## src/rtl/fpga_cfg_pkg.sv

```systemverilog
// Shared constants for the configuration-chain loader.
// Holds the FSM state encoding and the default chain/word geometry.
package fpga_cfg_pkg;

    localparam logic [1:0] ST_IDLE  = 2'd0;
    localparam logic [1:0] ST_WAIT  = 2'd1;
    localparam logic [1:0] ST_SHIFT = 2'd2;
    localparam logic [1:0] ST_LATCH = 2'd3;

    localparam int DEFAULT_CHAIN_LEN = 64;
    localparam int DEFAULT_DATA_W    = 8;

endpackage

```

## src/rtl/cfg_piso.sv

```systemverilog
// Parallel-in/serial-out word register feeding the config chain, LSB first.
// A load takes priority over a shift in the same cycle.
module cfg_piso #(
    parameter int DATA_W = 8
) (
    input  logic              clk_i,
    input  logic              reset_i,
    input  logic              load_i,
    input  logic              shift_i,
    input  logic [DATA_W-1:0] data_i,
    output logic              sdo_o
);

    logic [DATA_W-1:0] shreg_q;
    logic [DATA_W-1:0] shreg_d;

    always_comb begin
        shreg_d = shreg_q;
        if (load_i) begin
            shreg_d = data_i;
        end else if (shift_i) begin
            shreg_d = shreg_q >> 1;
        end
    end

    always_ff @(posedge clk_i) begin
        if (reset_i) begin
            shreg_q <= '0;
        end else begin
            shreg_q <= shreg_d;
        end
    end

    assign sdo_o = shreg_q[0];

endmodule

```

## src/rtl/cfg_chain_loader.sv

```systemverilog
// Serial configuration loader: takes bitstream words over valid/ready, shifts
// exactly CHAIN_LEN bits into the config DFF chain, then strobes the latch.
module cfg_chain_loader
    import fpga_cfg_pkg::*;
#(
    parameter int CHAIN_LEN = DEFAULT_CHAIN_LEN,
    parameter int DATA_W    = DEFAULT_DATA_W
) (
    input  logic              clk_i,
    input  logic              reset_i,
    input  logic              start_i,
    input  logic              abort_i,
    input  logic              in_valid_i,
    input  logic [DATA_W-1:0] in_data_i,
    output logic              in_ready_o,
    output logic              cfg_sdo_o,
    output logic              cfg_shift_en_o,
    output logic              cfg_latch_o,
    output logic              busy_o,
    output logic              done_o
);

    localparam int CNT_W = $clog2(CHAIN_LEN + 1);
    localparam int WB_W  = $clog2(DATA_W + 1);
    localparam logic [CNT_W-1:0] LAST_BIT  = CNT_W'(CHAIN_LEN - 1);
    localparam logic [WB_W-1:0]  LAST_WBIT = WB_W'(DATA_W - 1);

    logic [1:0]       state_q,     state_d;
    logic [CNT_W-1:0] bit_cnt_q,   bit_cnt_d;
    logic [WB_W-1:0]  word_bits_q, word_bits_d;
    logic             done_q,      done_d;
    logic             word_load;
    logic             shifting;
    logic             piso_sdo;

    assign word_load = (state_q == ST_WAIT) && in_valid_i;
    assign shifting  = (state_q == ST_SHIFT);

    // Chain end has priority over word end, so surplus high bits of the final word are dropped.
    always_comb begin
        state_d     = state_q;
        bit_cnt_d   = bit_cnt_q;
        word_bits_d = word_bits_q;
        done_d      = done_q;
        case (state_q)
            ST_IDLE: begin
                if (start_i) begin
                    state_d   = ST_WAIT;
                    bit_cnt_d = '0;
                    done_d    = 1'b0;
                end
            end
            ST_WAIT: begin
                if (in_valid_i) begin
                    state_d     = ST_SHIFT;
                    word_bits_d = '0;
                end
            end
            ST_SHIFT: begin
                bit_cnt_d   = bit_cnt_q + 1'b1;
                word_bits_d = word_bits_q + 1'b1;
                if (bit_cnt_q == LAST_BIT) begin
                    state_d = ST_LATCH;
                end else if (word_bits_q == LAST_WBIT) begin
                    state_d = ST_WAIT;
                end
            end
            ST_LATCH: begin
                state_d = ST_IDLE;
                done_d  = 1'b1;
            end
            default: state_d = ST_IDLE;
        endcase
        // Abort overrides everything, including a start in IDLE, and never sets or clears done.
        if (abort_i) begin
            state_d = ST_IDLE;
            done_d  = done_q;
        end
    end

    always_ff @(posedge clk_i) begin
        if (reset_i) begin
            state_q     <= ST_IDLE;
            bit_cnt_q   <= '0;
            word_bits_q <= '0;
            done_q      <= 1'b0;
        end else begin
            state_q     <= state_d;
            bit_cnt_q   <= bit_cnt_d;
            word_bits_q <= word_bits_d;
            done_q      <= done_d;
        end
    end

    cfg_piso #(
        .DATA_W (DATA_W)
    ) u_piso (
        .clk_i   (clk_i),
        .reset_i (reset_i),
        .load_i  (word_load),
        .shift_i (shifting),
        .data_i  (in_data_i),
        .sdo_o   (piso_sdo)
    );

    assign in_ready_o     = (state_q == ST_WAIT);
    assign cfg_shift_en_o = shifting;
    assign cfg_sdo_o      = shifting & piso_sdo;
    assign cfg_latch_o    = (state_q == ST_LATCH);
    assign busy_o         = (state_q != ST_IDLE);
    assign done_o         = done_q;

endmodule
```

## config.mk

```make
export PLATFORM = asap7
export DESIGN_NAME = cfg_chain_loader
export DESIGN_NICKNAME = d
export VERILOG_FILES = /design/src/rtl/fpga_cfg_pkg.sv /design/src/rtl/cfg_piso.sv /design/src/rtl/cfg_chain_loader.sv
export SDC_FILE = /design/constraint.sdc
export NUM_CORES = 1
export LEC_CHECK = 0
export BUFFER_PORTS_ARGS = -buffer_cell BUFx2_ASAP7_75t_R
export CORE_MARGIN = 0.75
export CORE_UTILIZATION = 45
export CORNER = TC
export CTS_CLUSTER_SIZE = 24
export DETAILED_ROUTE_END_ITERATION = 8
export GPL_ROUTABILITY_DRIVEN = 0
export PLACE_DENSITY = 0.74
export SYNTH_ARGS = -nofsm -noshare
export SYNTH_HDL_FRONTEND = slang
export SYNTH_SLANG_ARGS = --single-unit
```

## constraint.sdc

```tcl
# times in ps, capacitances in fF
create_clock -name clk_i -period 330 [get_ports clk_i]
set_clock_uncertainty 5 [all_clocks]
set_input_delay 49.5 -clock clk_i [delete_from_list [all_inputs] [get_ports clk_i]]
set_output_delay 49.5 -clock clk_i [all_outputs]
set_load 1 [all_outputs]
```

==> flow_summary.yaml, run 1 <==
outcome:
  result_of_the_run: "finished clean"
synthesis:
  synth_xor_area_share_pct: 0
  synth.distinct_cells: 26
  netlist.area_leader.share_pct: 36.3
  syn_area_per_cell_um2: 0.125
  synth_comb_area_leader: "compound AO/OA/AOI/OAI gates"
  mapped_area_um2: 17.7
  synth_seq_area_share_pct: 36.3
  post_synthesis_net_count: 155
  area_fraction_in_compound_gates_after_synthesis_pct: 30.1
  ys_top_cells_by_area: "DFFHQNx1_ASAP7_75t_R, AOI21x1_ASAP7_75t_R, OR3x1_ASAP7_75t_R"
  netlist_instances: 142
  post-synth-top-area-cell: "DFFHQNx1_ASAP7_75t_R"
  yosys.area_share.simple_pct: 23.6
  synth-warning-count: 1
  synth-adder-area-share_pct: 0
  yosys_register_bits: 22
power_and_ir_drop:
  power_uw: 132
  power.density_nw_per_um2: 6610
  worst_vdd_rail_ir_drop_mv: 1.95
  cellLeakagePower_nw: 17.8
layout:
  number_of_nets_in_the_layout: 171
  final-seq-area_um2: 6.43
  final_area_um2: 20.0
  synthToLayoutAreaGrowth_pct: 12.9
  multi_input_gate_area_um2: 9.49
  insertedDiodeCount: 0
  filler_cells_inserted: 214
  fraction_of_layout_instances_using_a_drive_strength_above_1_pct: 29.3
routing:
  final_antenna_net_count: 0
  drt-total-wl_um: 296
  drt-pass1-iter-count: 2
  dr.first_iter.drc_count: 41
  drt_via_density: 6.34
  detail_route.drc_violations: 0
  m4_wirelength_from_detailed_routing_um: 18
  detailroute.via_count: 1275
  wire_per_inst_um: 1.47
  routedLengthm2_um: 124
  m3_length_um: 142
timing:
  hold_ws_ps: 11.2
  worst-slew-pin-transition_ps: 93.8
  clock.fmax_mhz: 3250
  setup_total_negative_slack_ps: 0
  final.min_clock_period_ps: 308
  setup_viol: 0
  finalCritPeriodShare_pct: 93.2
  timing_hold_violations_final: 0
  rsz0062_at_grt: "no"
  timing.final.max_slew_violations: 0
  slew_headroom_pct: 70.7
setup_path:
  cp-end-kind: "primary output"
  startpoint: "state_q[0]"
  critical_path.startpoint_type: "register"
  worstSetupPathType: "reg -> out"
  critical_path.max_fanout: 26
  cp_data_arrival_time_ps: 253
  cp.required_ps: 276
  r2r_setup_slack_ps: 76
  rr_endpoint: "u_piso.shreg_q[5]"
  rr_worst_depth: 5
  reg2reg_from: "state_q[0]"
floorplanning:
  initial_core_util_pct: 47.9
  die_w_um: 7.77
  core_area_um2: 36.9
  placementRows: 22
  design.die.area_um2: 60.4
  die_height_um: 7.77
  design.portCount: 19
worst_hold_path:
  hold_path.class: "in -> reg"
  timing.hold.worst.start: "in_data_i[1]"
  worst_hold_path.num_cells: 3
  whs_endpoint: "u_piso.shreg_q[1]"
global_routing:
  gr-total-overflow: 0
  largest_net_degree_at_the_start_of_global_routing: 27
  number_of_global_route_vias_before_repair: 1236
  grt_usage_pct: 6.49
  grt_pass1_wl_um: 502
clock_tree:
  cts.repair_timing.setup_buffer_count: 0
  clock_slew_at_reported_path_ffs_ps: 41
  clkLatencyLatePin_ps: 50
  numClockSinks: 22
  clock-root-buffer: "BUFx2_ASAP7_75t_R"
  tritoncts: "built"
  maximum_level_of_the_cts_h_tree: 1
  cts_made_buffers: 3
  cts_max_path_buffers: 2
placed_design:
  postPlaceCellArea_um2: 19.6
  post-dp-hpwl_um: 218
  port_buffers: 18
job:
  timing.max_cap.violations: 0
[logic make-up (layout without fill, tap and decap cells)]
group | after synthesis | after routing
flops | 22 | 22
compound gates | 46 | 46
buf+inv | 30 | 45
simple gates | 44 | 44
[metrics by stage]
stage	setup WS [ps]	utilization (%)	std cells
floorplan	97.0	-	142
global placement	62.0	53.2	197
detailed placement	59.5	53.2	197
CTS	12.8	54.1	201
global route	11.4	54.1	201
finish	22.5	54.1	201
[worst max-delay path, stage by stage, from the launching register on]
cell and delay [ps]:
DFFHQNx2_ASAP7_75t_R 89, NAND2x2_ASAP7_75t_R 37, INVx3_ASAP7_75t_R 39, BUFx2_ASAP7_75t_R 35
[layout make-up]
cell class / count / area share [%]
clock buffers: 3 / 1.10
multi-input cells: 90 / 47.6
repair buffers: 20 / 7.45
inverters: 21 / 4.89
well taps: 44 / 6.43
flip-flops and latches: 22 / 32.2
clock inverters: 1 / 0.365
[what timing repair did]
action	4_1_cts	5_1_grt
setup endpoints to repair	1	1
hold buffers	0	0
gates resized for setup	1	1
endpoints found under the hold margin	0	0
[cells in the final DEF (no fill, tap or decap), types with 3 or more instances in the layout]
master                instances
OR3x1_ASAP7_75t_R            17
NAND2x1_ASAP7_75t_R           4
OA211x2_ASAP7_75t_R           4
AOI22x1_ASAP7_75t_R           7
DFFHQNx1_ASAP7_75t_R         21
AND2x2_ASAP7_75t_R            3
AO21x1_ASAP7_75t_R            6
OAI21x1_ASAP7_75t_R           7
NOR2x1_ASAP7_75t_R            6
BUFx2_ASAP7_75t_R            21
OR2x2_ASAP7_75t_R             3
INVx1_ASAP7_75t_R            18
AOI21x1_ASAP7_75t_R          13
AND4x1_ASAP7_75t_R            3
OA21x2_ASAP7_75t_R            7
[sequential cells by signal, indices dropped and copies added, names as in the netlist]
| name | count |
|---|---|
| state_q | 2 |
| u_piso.shreg_q | 8 |
| bit_cnt_q | 7 |
| word_bits_q | 4 |
| done_o | 1 |
[power by group]
| group | leakage, nW | internal, mW | switching [mW] |
|---|---|---|---|
| sequential | 4.88 | 0.0797 | 0.00113 |
| clock | 0.281 | 0.0107 | 0.0260 |
| combinational | 12.7 | 0.00590 | 0.00841 |
| total | 17.8 | 0.0963 | 0.0356 |
[worst max-delay path by stage]
| stage | endpoint | cells after the start |
|---|---|---|
| floorplan | bit_cnt_q[5] | 5 |
| CTS | cfg_shift_en_o | 3 |
| global placement | cfg_shift_en_o | 3 |
| finish | cfg_shift_en_o | 3 |
| detailed placement | cfg_shift_en_o | 3 |
| global route | cfg_shift_en_o | 3 |
[synthesized netlist by cell type]
cell / count
DFFHQNx1_ASAP7_75t_R: 22
OR2x2_ASAP7_75t_R: 3
INVx2_ASAP7_75t_R: 3
AOI22x1_ASAP7_75t_R: 7
BUFx2_ASAP7_75t_R: 4
AND3x1_ASAP7_75t_R: 2
INVx1_ASAP7_75t_R: 18
AND4x1_ASAP7_75t_R: 3
AOI21x1_ASAP7_75t_R: 13
OA211x2_ASAP7_75t_R: 4
BUFx3_ASAP7_75t_R: 3
BUFx4f_ASAP7_75t_R: 1
AND2x2_ASAP7_75t_R: 3
OAI21x1_ASAP7_75t_R: 7
NOR2x1_ASAP7_75t_R: 6
NAND2x2_ASAP7_75t_R: 1
NAND2x1_ASAP7_75t_R: 4
NOR3x1_ASAP7_75t_R: 2
OR3x1_ASAP7_75t_R: 17
AO32x1_ASAP7_75t_R: 1
OR4x1_ASAP7_75t_R: 1
BUFx6f_ASAP7_75t_R: 1
OR5x1_ASAP7_75t_R: 2
AO21x1_ASAP7_75t_R: 6
OA21x2_ASAP7_75t_R: 7
AO221x1_ASAP7_75t_R: 1
[layer usage]
| metal | vias up | GRT usage, % | part of all wire, % |
|---|---|---|---|
| M4 | 15 | 2.26 | 6.1 |
| M7 | - | 0 | 0 |
| M6 | 0 | 0 | 0 |
| M1 | 521 | - | - |
| M2 | 694 | 14.6 | 42 |
| M5 | 0 | 2.24 | 3.7 |
| M3 | 45 | 12.4 | 48 |
No activity file was read; power rests on OpenSTA's default activity.
==> inputs of run 2 (changes only) <==
--- a/config.mk
+++ b/config.mk
@@ -9,6 +9,7 @@
 export CORE_MARGIN = 0.75
 export CORE_UTILIZATION = 45
 export CORNER = TC
+export CTS_BUF_LIST = BUFx4_ASAP7_75t_R BUFx8_ASAP7_75t_R
 export CTS_CLUSTER_SIZE = 24
 export DETAILED_ROUTE_END_ITERATION = 8
 export GPL_ROUTABILITY_DRIVEN = 0
==> flow_summary.yaml, run 2 (synthesis gave the netlist of run 1 again) <==
outcome:
  result_of_the_run: "finished clean"
routing:
  wire_per_inst_um: 1.49
  drt-total-wl_um: 299
  dr.first_iter.drc_count: 31
  detailroute.via_count: 1270
  detail_route.drc_violations: 0
  drt_via_density: 6.32
  final_antenna_net_count: 0
  drt-pass1-iter-count: 2
clock_tree:
  cts_max_path_buffers: 2
  clock-root-buffer: "BUFx4_ASAP7_75t_R"
  cts.repair_timing.setup_buffer_count: 0
  cts_made_buffers: 3
  tritoncts: "built"
  maximum_level_of_the_cts_h_tree: 1
  clock_slew_at_reported_path_ffs_ps: 26
  numClockSinks: 22
  clkLatencyLatePin_ps: 54
layout:
  layout.cells.most_common_list: "DFFHQNx1_ASAP7_75t_R, INVx1_ASAP7_75t_R, BUFx2_ASAP7_75t_R, OR3x1_ASAP7_75t_R, AOI21x1_ASAP7_75t_R"
  fraction_of_layout_instances_using_a_drive_strength_above_1_pct: 28.7
  largest_reg_flops: 8
  utilization_pct: 54.3
  regMostFlops: "u_piso.shreg_q"
  final_area_um2: 20.0
  most_frequent_standard_cell_in_the_layout_excluding_fill_and_tap_cells: "DFFHQNx1_ASAP7_75t_R"
  number_of_nets_in_the_layout: 171
  filler_cells_inserted: 215
  reg.largest.list: "u_piso.shreg_q x8, bit_cnt_q x7, word_bits_q x4"
  synthToLayoutAreaGrowth_pct: 13.3
  insertedDiodeCount: 0
  number_of_cells_in_the_finished_layout_apart_from_fillers: 201
floorplanning:
  core_area_um2: 36.9
  placementRows: 22
  design.die.area_um2: 60.4
  initial_core_util_pct: 47.9
  design.portCount: 19
  die_height_um: 7.77
  die_w_um: 7.77
setup_path:
  crit_end: "cfg_shift_en_o"
  cp.required_ps: 276
  critical_path.max_fanout: 26
  rr_worst_depth: 5
  worstSetupPathType: "reg -> out"
  cp_data_arrival_time_ps: 265
  r2r_setup_slack_ps: 68
  rr_endpoint: "u_piso.shreg_q[6]"
  reg2reg_from: "state_q[0]"
  cp-end-kind: "primary output"
  startpoint: "state_q[0]"
  critical_path.startpoint_type: "register"
timing:
  hold_ws_ps: 11.1
  worst-slew-pin-transition_ps: 93.9
  rsz0062_at_grt: "no"
  finalCritPeriodShare_pct: 96.7
  setup_ws_ps: 10.8
  clock.fmax_mhz: 3130
  setup_viol: 0
  setup_total_negative_slack_ps: 0
  timing_hold_violations_final: 0
  timing.final.max_slew_violations: 0
  final.min_clock_period_ps: 319
  slew_headroom_pct: 70.7
power_and_ir_drop:
  power.density_nw_per_um2: 6970
  power_uw: 140
  worst_vdd_rail_ir_drop_mv: 2.64
  cellLeakagePower_nw: 17.9
job:
  timing.max_cap.violations: 0
placed_design:
  post-dp-hpwl_um: 218
  place.detailed.instances: 197
  port_buffers: 18
  post-place-ws_ps: 59.5
  postPlaceCellArea_um2: 19.6
worst_hold_path:
  worst_hold_path.num_cells: 3
  hold_path.class: "in -> reg"
global_routing:
  grt_usage_pct: 6.54
  gr-total-overflow: 0
  largest_net_degree_at_the_start_of_global_routing: 27
  grt_pass1_wl_um: 503
  number_of_global_route_vias_before_repair: 1232
run 2: cell types whose count changed in the layout (fill, tap and decap cells not counted):
cell                  delta
BUFx2_ASAP7_75t_R        -3
BUFx4_ASAP7_75t_R        +3
DFFHQNx1_ASAP7_75t_R     +1
DFFHQNx2_ASAP7_75t_R     -1
run 2: layout make-up:
class                           count  area (µm²)  area share [%]
Clock buffer                        3       0.306            1.53
Clock inverter                      1      0.0729           0.364
Inverter                           21       0.977            4.88
Multi-Input combinational cell     90        9.49            47.4
Sequential cell                    22        6.42            32.0
Tap cell                           44        1.28            6.40
Timing Repair Buffer               20        1.49            7.42
run 2: how the worst min path moves through the flow:
stage	startpoint	endpoint	slack, ps
floorplan	abort_i	state_q[0]	53
global placement	u_piso.shreg_q[1]	u_piso.shreg_q[1]	60
detailed placement	u_piso.shreg_q[4]	u_piso.shreg_q[4]	60
CTS	in_data_i[1]	u_piso.shreg_q[1]	11
global route	in_data_i[1]	u_piso.shreg_q[1]	11
finish	in_data_i[1]	u_piso.shreg_q[1]	11
run 2: routing by layer:
metal | global-route usage, % | wire length (µm) | up-vias
M2 | 14.5 | 124 | 682
M7 | 0 | 0 | -
M1 | - | - | 521
M3 | 12.6 | 143 | 50
M4 | 2.26 | 19 | 17
M6 | 0 | 0 | 0
M5 | 2.46 | 12 | 0
run 2: timing repair:
action	CTS	global route
gates resized for setup	1	0
setup endpoints to repair	1	0
hold buffers	0	0
run 2: worst max-delay path, stage by stage, from the launching register on:
cell and delay, ps:
DFFHQNx1_ASAP7_75t_R 87, NAND2x2_ASAP7_75t_R 43, INVx3_ASAP7_75t_R 43, BUFx2_ASAP7_75t_R 35
run 2: power by group:
group	leakage, nW	internal, mW	switching (mW)
Clock	0.435	0.0178	0.0265
Sequential	4.83	0.0798	0.00112
Combinational	12.7	0.00591	0.00838
Total	17.9	0.104	0.0360
==> inputs of run 3 (changes only) <==
--- a/config.mk
+++ b/config.mk
@@ -6,7 +6,6 @@
 export NUM_CORES = 1
 export LEC_CHECK = 0
 export BUFFER_PORTS_ARGS = -buffer_cell BUFx2_ASAP7_75t_R
-export CORE_MARGIN = 0.75
 export CORE_UTILIZATION = 45
 export CORNER = TC
 export CTS_BUF_LIST = BUFx4_ASAP7_75t_R BUFx8_ASAP7_75t_R
==> flow_summary.yaml, run 3 (synthesis gave the netlist of run 1 again) <==
outcome:
  result_of_the_run: "finished clean"
layout:
  insertedDiodeCount: 0
  regMostFlops: "u_piso.shreg_q"
  fraction_of_layout_instances_using_a_drive_strength_above_1_pct: 28.7
  largest_reg_flops: 8
  reg.largest.list: "u_piso.shreg_q x8, bit_cnt_q x7, word_bits_q x4"
  synthToLayoutAreaGrowth_pct: 13.8
  most_frequent_standard_cell_in_the_layout_excluding_fill_and_tap_cells: "DFFHQNx1_ASAP7_75t_R"
  number_of_nets_in_the_layout: 171
  multi_input_gate_area_um2: 9.49
  layout.cells.most_common_list: "DFFHQNx1_ASAP7_75t_R, INVx1_ASAP7_75t_R, BUFx2_ASAP7_75t_R, OR3x1_ASAP7_75t_R, AOI21x1_ASAP7_75t_R"
  filler_cells_inserted: 201
  final-seq-area_um2: 6.42
floorplanning:
  die_w_um: 8.27
  initial_core_util_pct: 47.9
  die_height_um: 8.27
  design.die.area_um2: 68.4
  core_area_um2: 36.9
  design.portCount: 19
  placementRows: 22
timing:
  worst-slew-pin-transition_ps: 92.6
  timing_hold_violations_final: 0
  setup_total_negative_slack_ps: 0
  rsz0062_at_grt: "no"
  clock.fmax_mhz: 3160
  finalCritPeriodShare_pct: 95.7
  final.min_clock_period_ps: 316
  timing.final.max_slew_violations: 0
  setup_viol: 0
  hold_ws_ps: 11.6
  slew_headroom_pct: 71.1
setup_path:
  rr_endpoint: "u_piso.shreg_q[2]"
  critical_path.max_fanout: 26
  critPathBufInv: 2
  cp.required_ps: 276
  critical_path.startpoint_type: "register"
  crit_end: "cfg_shift_en_o"
  path_delay_family: "flip-flops"
  cp-end-kind: "primary output"
  worst_path_largest_cell_delay_ps: 86
  worst-path-stages: 3
  startpoint: "state_q[0]"
  cp_data_arrival_time_ps: 261
  slowest_stage: "DFFHQNx1_ASAP7_75t_R"
  r2r_setup_slack_ps: 69
  worstPathCellList: "NAND2x2 > INVx3 > BUFx2"
  rr_worst_depth: 5
  worstSetupPathType: "reg -> out"
  reg2reg_from: "state_q[0]"
placed_design:
  port_buffers: 18
  post-dp-hpwl_um: 216
routing:
  wire_per_inst_um: 1.45
  routedLengthm2_um: 123
  drt_via_density: 6.24
  drt-pass1-iter-count: 2
  m4_wirelength_from_detailed_routing_um: 19
  detailroute.via_count: 1255
  final_antenna_net_count: 0
  detail_route.drc_violations: 0
  drt-total-wl_um: 292
  m3_length_um: 132
  dr.first_iter.drc_count: 19
clock_tree:
  tritoncts: "built"
  cts_made_buffers: 3
  clkLatencyLatePin_ps: 53
  clock_slew_at_reported_path_ffs_ps: 24
  clock-root-buffer: "BUFx4_ASAP7_75t_R"
  numClockSinks: 22
  maximum_level_of_the_cts_h_tree: 1
  cts_max_path_buffers: 2
power_and_ir_drop:
  cellLeakagePower_nw: 18.1
  worst_vdd_rail_ir_drop_mv: 2.67
  power.density_nw_per_um2: 7280
global_routing:
  largest_net_degree_at_the_start_of_global_routing: 27
  number_of_global_route_vias_before_repair: 1173
  grt_usage_pct: 5.65
  grt_pass1_wl_um: 493
  gr-total-overflow: 0
worst_hold_path:
  hold_path.class: "in -> reg"
job:
  timing.max_cap.violations: 0
-- run 3: cell types whose count changed in the layout (fill, tap and decap cells not counted) --
| cell | delta |
|---|---|
| INVx3_ASAP7_75t_R | -1 |
| BUFx8_ASAP7_75t_R | +1 |
-- run 3: how the worst min path moves through the flow --
stage / from / to / slack, ps / depth (start not counted)
floorplan: abort_i / state_q[0] / 53 / 2
global placement: u_piso.shreg_q[1] / u_piso.shreg_q[1] / 60 / 2
detailed placement: u_piso.shreg_q[1] / u_piso.shreg_q[1] / 61 / 2
CTS: in_data_i[1] / u_piso.shreg_q[1] / 12 / 3
global route: in_data_i[1] / u_piso.shreg_q[1] / 11 / 3
finish: in_data_i[0] / u_piso.shreg_q[0] / 12 / 3
-- run 3: worst min-delay path: cells and delay by family --
kind            cells  cell delay, ps
compound gates      2              20
buf+inv             1              16
-- run 3: layout make-up --
type	instances	area share, %
repair buffers	20	7.39
multi-input cells	90	47.1
flip-flops and latches	22	31.9
clock buffers	4	2.39
well taps	44	6.37
inverters	21	4.85
-- run 3: repair_timing --
action	CTS	global route
gates resized for setup	1	0
setup buffers	0	0
hold buffers	0	0
endpoints found under the setup margin	1	0
-- run 3: per-layer routing --
metal,vias up,track usage [%],share of wire (%)
M7,-,0,0
M6,0,0,0
M5,0,3.09,5.8
M4,16,1.72,6.5
M3,50,10.3,45
M2,668,12.6,42
M1,521,-,-
-- run 3: where the power goes --
part	switching [mW]	internal [mW]	total, mW
registers	0.00114	0.0799	0.0810
logic	0.00824	0.00590	0.0142
clock network	0.0248	0.0266	0.0514
total	0.0341	0.112	0.147
-- run 3: per-stage QoR --
step / power, mW / worst slack (ps) / util, % / cells / cell area (µm²)
after floorplan: 0.0948 / 97.0 / - / 142 / 17.7
after global placement: 0.0985 / 63.1 / 53.2 / 197 / 19.6
after detailed placement: 0.0986 / 59.0 / 53.2 / 197 / 19.6
after CTS: 0.147 / 13.8 / 54.6 / 201 / 20.1
after global routing: 0.149 / 5.17 / 54.6 / 201 / 20.1
final: 0.147 / 14.0 / 54.6 / 201 / 20.1
